### config.mk
export PLATFORM = asap7
export DESIGN_NAME = uart_ram_dump
export DESIGN_NICKNAME = d
export VERILOG_FILES = /design/src/rtl/uart_ram_dump.sv
export SDC_FILE = /design/constraint.sdc
export NUM_CORES = 1
export LEC_CHECK = 0
export BUFFER_PORTS_ARGS = -buffer_cell BUFx2_ASAP7_75t_R
export CORE_ASPECT_RATIO = 1.1
export CORE_MARGIN = 1
export CORE_UTILIZATION = 58
export CORNER = TC
export DETAILED_ROUTE_END_ITERATION = 10
export PLACE_DENSITY_LB_ADDON = 0.3
export SLEW_MARGIN = 20
export SYNTH_ARGS = -nofsm -noshare
export SYNTH_HDL_FRONTEND = slang
export SYNTH_SLANG_ARGS = --single-unit
### constraint.sdc
# times in ps, capacitances in fF
create_clock -name iGlobalClock -period 326 [get_ports iGlobalClock]
set_input_delay 48.9 -clock iGlobalClock [delete_from_list [all_inputs] [get_ports iGlobalClock]]
set_output_delay 48.9 -clock iGlobalClock [all_outputs]
set_load 1 [all_outputs]
### src/rtl/uart_ram_dump.sv
//==============================================================================
// Module      : uart_ram_dump
// Description : Streams a block of 32-bit RAM words out as UART bytes, framed
//               by a header byte and followed by an XOR checksum byte.
// Revision    : 1.0 - initial release
//==============================================================================
`default_nettype none

module uart_ram_dump #(
    parameter int         ADDR_WIDTH  = 10,
    parameter logic [7:0] HEADER_BYTE = 8'hA5
) (
    input  logic                  iGlobalClock,
    input  logic                  iGlobalReset,
    input  logic                  iStart,
    input  logic [ADDR_WIDTH-1:0] iBaseAddr,
    input  logic [ADDR_WIDTH:0]   iWordCount,
    output logic [ADDR_WIDTH-1:0] oRamAddr,
    output logic                  oRamReadEnable,
    input  logic [31:0]           iRamData,
    output logic [7:0]            oUartTx,
    output logic                  oUartTxByteAvailable,
    input  logic                  iUartTxReady,
    output logic                  oBusy,
    output logic                  oDone
);

    typedef enum logic [2:0] {
        S_IDLE     = 3'd0,
        S_HEADER   = 3'd1,
        S_READ     = 3'd2,
        S_LATCH    = 3'd3,
        S_SEND     = 3'd4,
        S_CHECKSUM = 3'd5,
        S_DONE     = 3'd6
    } state_t;

    localparam logic [ADDR_WIDTH-1:0] c_ADDR_ONE  = {{(ADDR_WIDTH-1){1'b0}}, 1'b1};
    localparam logic [ADDR_WIDTH:0]   c_COUNT_ONE = {{ADDR_WIDTH{1'b0}}, 1'b1};

    state_t                r_state;
    logic [ADDR_WIDTH-1:0] r_addr;
    logic [ADDR_WIDTH:0]   r_count;
    logic [31:0]           r_shift;
    logic [1:0]            r_byte_idx;
    logic [7:0]            r_csum;
    logic [7:0]            r_tx;
    logic                  r_tx_valid;
    logic                  r_rd_en;
    logic                  r_busy;
    logic                  r_done;
    logic [7:0]            w_csum_next;

    // Checksum including the byte currently being handed to the transmitter
    assign w_csum_next = r_csum ^ r_tx;

    always_ff @(posedge iGlobalClock or negedge iGlobalReset) begin
        if (!iGlobalReset) begin
            r_state    <= S_IDLE;
            r_addr     <= '0;
            r_count    <= '0;
            r_shift    <= '0;
            r_byte_idx <= 2'd0;
            r_csum     <= 8'h00;
            r_tx       <= 8'h00;
            r_tx_valid <= 1'b0;
            r_rd_en    <= 1'b0;
            r_busy     <= 1'b0;
            r_done     <= 1'b0;
        end else begin
            r_done <= 1'b0;
            case (r_state)
                S_IDLE: begin
                    if (iStart) begin
                        r_addr  <= iBaseAddr;
                        r_count <= iWordCount;
                        r_csum  <= 8'h00;
                        r_busy  <= 1'b1;
                        if (iWordCount == '0) begin
                            r_state <= S_DONE;
                        end else begin
                            r_state    <= S_HEADER;
                            r_tx       <= HEADER_BYTE;
                            r_tx_valid <= 1'b1;
                        end
                    end
                end
                S_HEADER: begin
                    if (iUartTxReady) begin
                        r_tx_valid <= 1'b0;
                        r_rd_en    <= 1'b1;
                        r_state    <= S_READ;
                    end
                end
                S_READ: begin
                    r_rd_en <= 1'b0;
                    r_state <= S_LATCH;
                end
                S_LATCH: begin
                    r_shift    <= iRamData;
                    r_tx       <= iRamData[31:24];
                    r_tx_valid <= 1'b1;
                    r_byte_idx <= 2'd0;
                    r_state    <= S_SEND;
                end
                S_SEND: begin
                    if (iUartTxReady) begin
                        r_csum <= w_csum_next;
                        if (r_byte_idx == 2'd3) begin
                            r_addr  <= r_addr + c_ADDR_ONE;
                            r_count <= r_count - c_COUNT_ONE;
                            if (r_count == c_COUNT_ONE) begin
                                r_tx    <= w_csum_next;
                                r_state <= S_CHECKSUM;
                            end else begin
                                r_tx_valid <= 1'b0;
                                r_rd_en    <= 1'b1;
                                r_state    <= S_READ;
                            end
                        end else begin
                            r_byte_idx <= r_byte_idx + 2'd1;
                            r_shift    <= {r_shift[23:0], 8'h00};
                            r_tx       <= r_shift[23:16];
                        end
                    end
                end
                S_CHECKSUM: begin
                    if (iUartTxReady) begin
                        r_tx_valid <= 1'b0;
                        r_state    <= S_DONE;
                    end
                end
                S_DONE: begin
                    r_done  <= 1'b1;
                    r_busy  <= 1'b0;
                    r_state <= S_IDLE;
                end
                default: begin
                    r_state <= S_IDLE;
                end
            endcase
        end
    end

    assign oRamAddr             = r_addr;
    assign oRamReadEnable       = r_rd_en;
    assign oUartTx              = r_tx;
    assign oUartTxByteAvailable = r_tx_valid;
    assign oBusy                = r_busy;
    assign oDone                = r_done;

endmodule

`default_nettype wire

==> summary.md <==
| Metric | Value |
|---|---|
| Worst hold path type | in2reg |
| Startpoint Class | flop |
| Crit path time final | 300 ps |
| Yosys top cell area share | 0.428 |
| Root buffer cell | BUFx2 |
| Worst Tran Pin Value | around 120 ps |
| Rows | 39 |
| Design area | 74.8 um^2 |
| TritonCTS buffer count | 9 |
| Worst Path Required | around 370 ps |
| Grt total ovfl | 0 |
| Worst-path clk slew | around 37 ps |
| Commonest non-fill, non-tap cell in the layout | BUFx2 |
| Synthesized area per cell | roughly 0.14 um^2 |
| Via count | between 4,000 and 5,000 |
| Die area | 152 um^2 |
| Yosys warns | 1 |
| Synth top area cells | DFFASRHQNx1 43%, AOI21x1 6.8%, OA211x2 5.8% |
| Leakage | around 52 nW |
| Mapped Cells | 436 |
| Area of the mapped netlist | 62.0 um^2 |
| IO Pins | between 70 and 80 |
| Core Box Area | roughly 100 um^2 |
| Internal power | around 0.00080 W |
| CTS tree | done |
| Gr usage total | 0.111 |
| Switching pwr | between 0.0005 and 0.0006 W |
| CTS sink cnt | 70 |
| Hold buffers post-CTS | 13 |
| Flop pwr share | 0.389 |
| Final ANT Viol Nets | 0 |
| Max Slew Vio Count | 0 |
| Max Cap Viol | 0 |
| Number of global-route vias before repair | 4,756 |
| Largest net degree at the start of global routing | 58 |
| First-pass GRT wire length | 2190 um |
| Distinct cells, synth | 34 |
| Critical path arrival | roughly 350 ps |
| Final Cycle Share | 0.919 |
| Layout cell share with drive strength beyond 1 | 0.349 |
| Crit end category | flop |
| Diode count | 0 |
| VDD IR max | 7320 uV |
| Peak Freq | 3.34 GHz |
| PortBufs | just under 80 |
| Placed cell area | between 70 and 80 um^2 |
| Die Ht | around 13 um |
| Avg Vias per Cell | roughly 7.3 |
| Post-CTS sizing | 0 |
| Final Skew | slightly below 7 ps |
| Seq cells post-synth | 70 |
| Yosys top cell by area | DFFASRHQNx1 |
| Slew Limit Headroom | 0.615 |
| Sequential area share after synthesis | 0.428 |
| Setup repair bufs after CTS | 0 |
| Switching Fraction | 0.413 |
| Initial Util | 0.599 |
| Final TNS setup | 0 ps |
| Chip Width | between 10 and 15 um |
| Initial DRT Pass Iterations | 4 |
| Comb pwr share | 0.507 |
| GP Congestion | ~0.6 |
| CTS H-Tree Depth | 3 |
| Status | complete, no violations |
| Final hold violation count | 0 |
| Detailed Route WL | 1330 um |
| Most frequent cells in the layout | 101 x BUFx2, 70 x DFFASRHQNx1, 70 x TIEHIx1, 40 x AO21x1, 40 x NAND2x1 |
| Crit path max fanout | 12 |
| Drt drc | 0 |
| Clock Power Share | 0.104 |
| Power density cells | 18,300 nW/um^2 |
| Area delta synth->final | 20.7% |
| Worst skew pair latency | approximately 65 ps |
| Final setup fails | 0 |
| Main synth FF type | DFFASRHQNx1 |
| DPL Wire Length | 989 um |
| Max Buffers Root-to-Sink | 2 |
| WS Path Type | reg2reg |
| Final Net Count | about 660 |
| Util after Layout | 0.723 |
| Iter 0 DRT Violations | about 160 |
| RSZ-0062 raised after global routing | no |
| Asr flop ratio synth | 1.00 |
| Post-DR wirelength/cell | about 2.0 um |
worst paths after layout:
path,startpoint,to,slack [ps],cells after the start
max,r_state[0],oUartTx[4],26,6
min,iWordCount[6],r_count[6],5,3
max reg2reg,r_state[0],oUartTx[4],26,6
min reg2reg,r_shift[9],r_shift[9],56,1
max in group asynchronous,iGlobalReset,r_count[9],217,3
min in group asynchronous,iGlobalReset,r_csum[2],7,2
flip-flops by register name (all words and copies together), names as in the netlist, 2 cells and up:
signal      count
oRamAddr       10
oUartTx         8
r_byte_idx      2
r_count        11
r_csum          8
r_shift        24
r_state         3
routing by layer:
metal	vias to the layer above	wire length, um	track usage	part of all wire
M2	2672	452	0.253	0.34
M7	-	0	0	0
M1	1835	-	-	-
M5	0	51	0.0362	0.038
M6	0	0	0	0
M4	58	164	0.0332	0.12
M3	394	665	0.222	0.50
through the flow:
| stage | power, W | worst slack [ps] | hold WS [ps] | std cells |
|---|---|---|---|---|
| floorplan | 0.00111 | 51.7 | 27.7 | 505 |
| global placement | 0.00121 | 42.2 | 56.9 | 653 |
| detailed placement | 0.00123 | 37.0 | 57.7 | 653 |
| CTS | 0.00136 | 31.1 | 2.98 | 682 |
| global route | 0.00142 | 19.6 | 0.242 | 682 |
| finish | 0.00137 | 26.4 | 5.12 | 682 |
cells by family after synthesis:
kind of cell,Yosys count,synth area share
buf+inv,68,0.0678
simple gates,111,0.168
compound gates,184,0.330
other cells,1,0.000706
xor+xnor,2,0.00518
flops,70,0.428
power groups by stage:
stage	sequential [W]	combinational [W]	clock, W
after global placement	0.000536	0.000674	0
final	0.000531	0.000693	0.000142
after detailed placement	0.000539	0.000688	0
after floorplan	0.000527	0.000578	0
after global routing	0.000539	0.000728	0.000152
after CTS	0.000530	0.000691	0.000143
critical path: stages, from the launching register on:
cell and delay [ps]:
DFFASRHQNx1 74, BUFx3 39, NAND2x2 18, OR3x1 31, AO21x1 46, NAND2x2 39
OA21x2 30
synth_stat cells, types with 10 or more instances:
cell type and instances:
BUFx2 17, NOR2x1 10, OR3x1 15, OA211x2 31, AO21x1 40, AOI21x1 36
INVx1 39, DFFASRHQNx1 70, NAND2x1 40, OA21x2 34, AND3x1 16, OAI22x1 14
AO32x1 16
final cells by class:
type | count | area, um^2
inverter | 40 | 1.76
clock buffer | 11 | 0.904
clock inverter | 5 | 0.408
fill | 578 | 28.7
timing repair buffer | 111 | 8.68
sequential | 70 | 26.5
tie | 70 | 3.06
tap | 78 | 2.27
multi-input combinational | 297 | 31.2
Note: power is estimated with default switching activity, not from simulation.
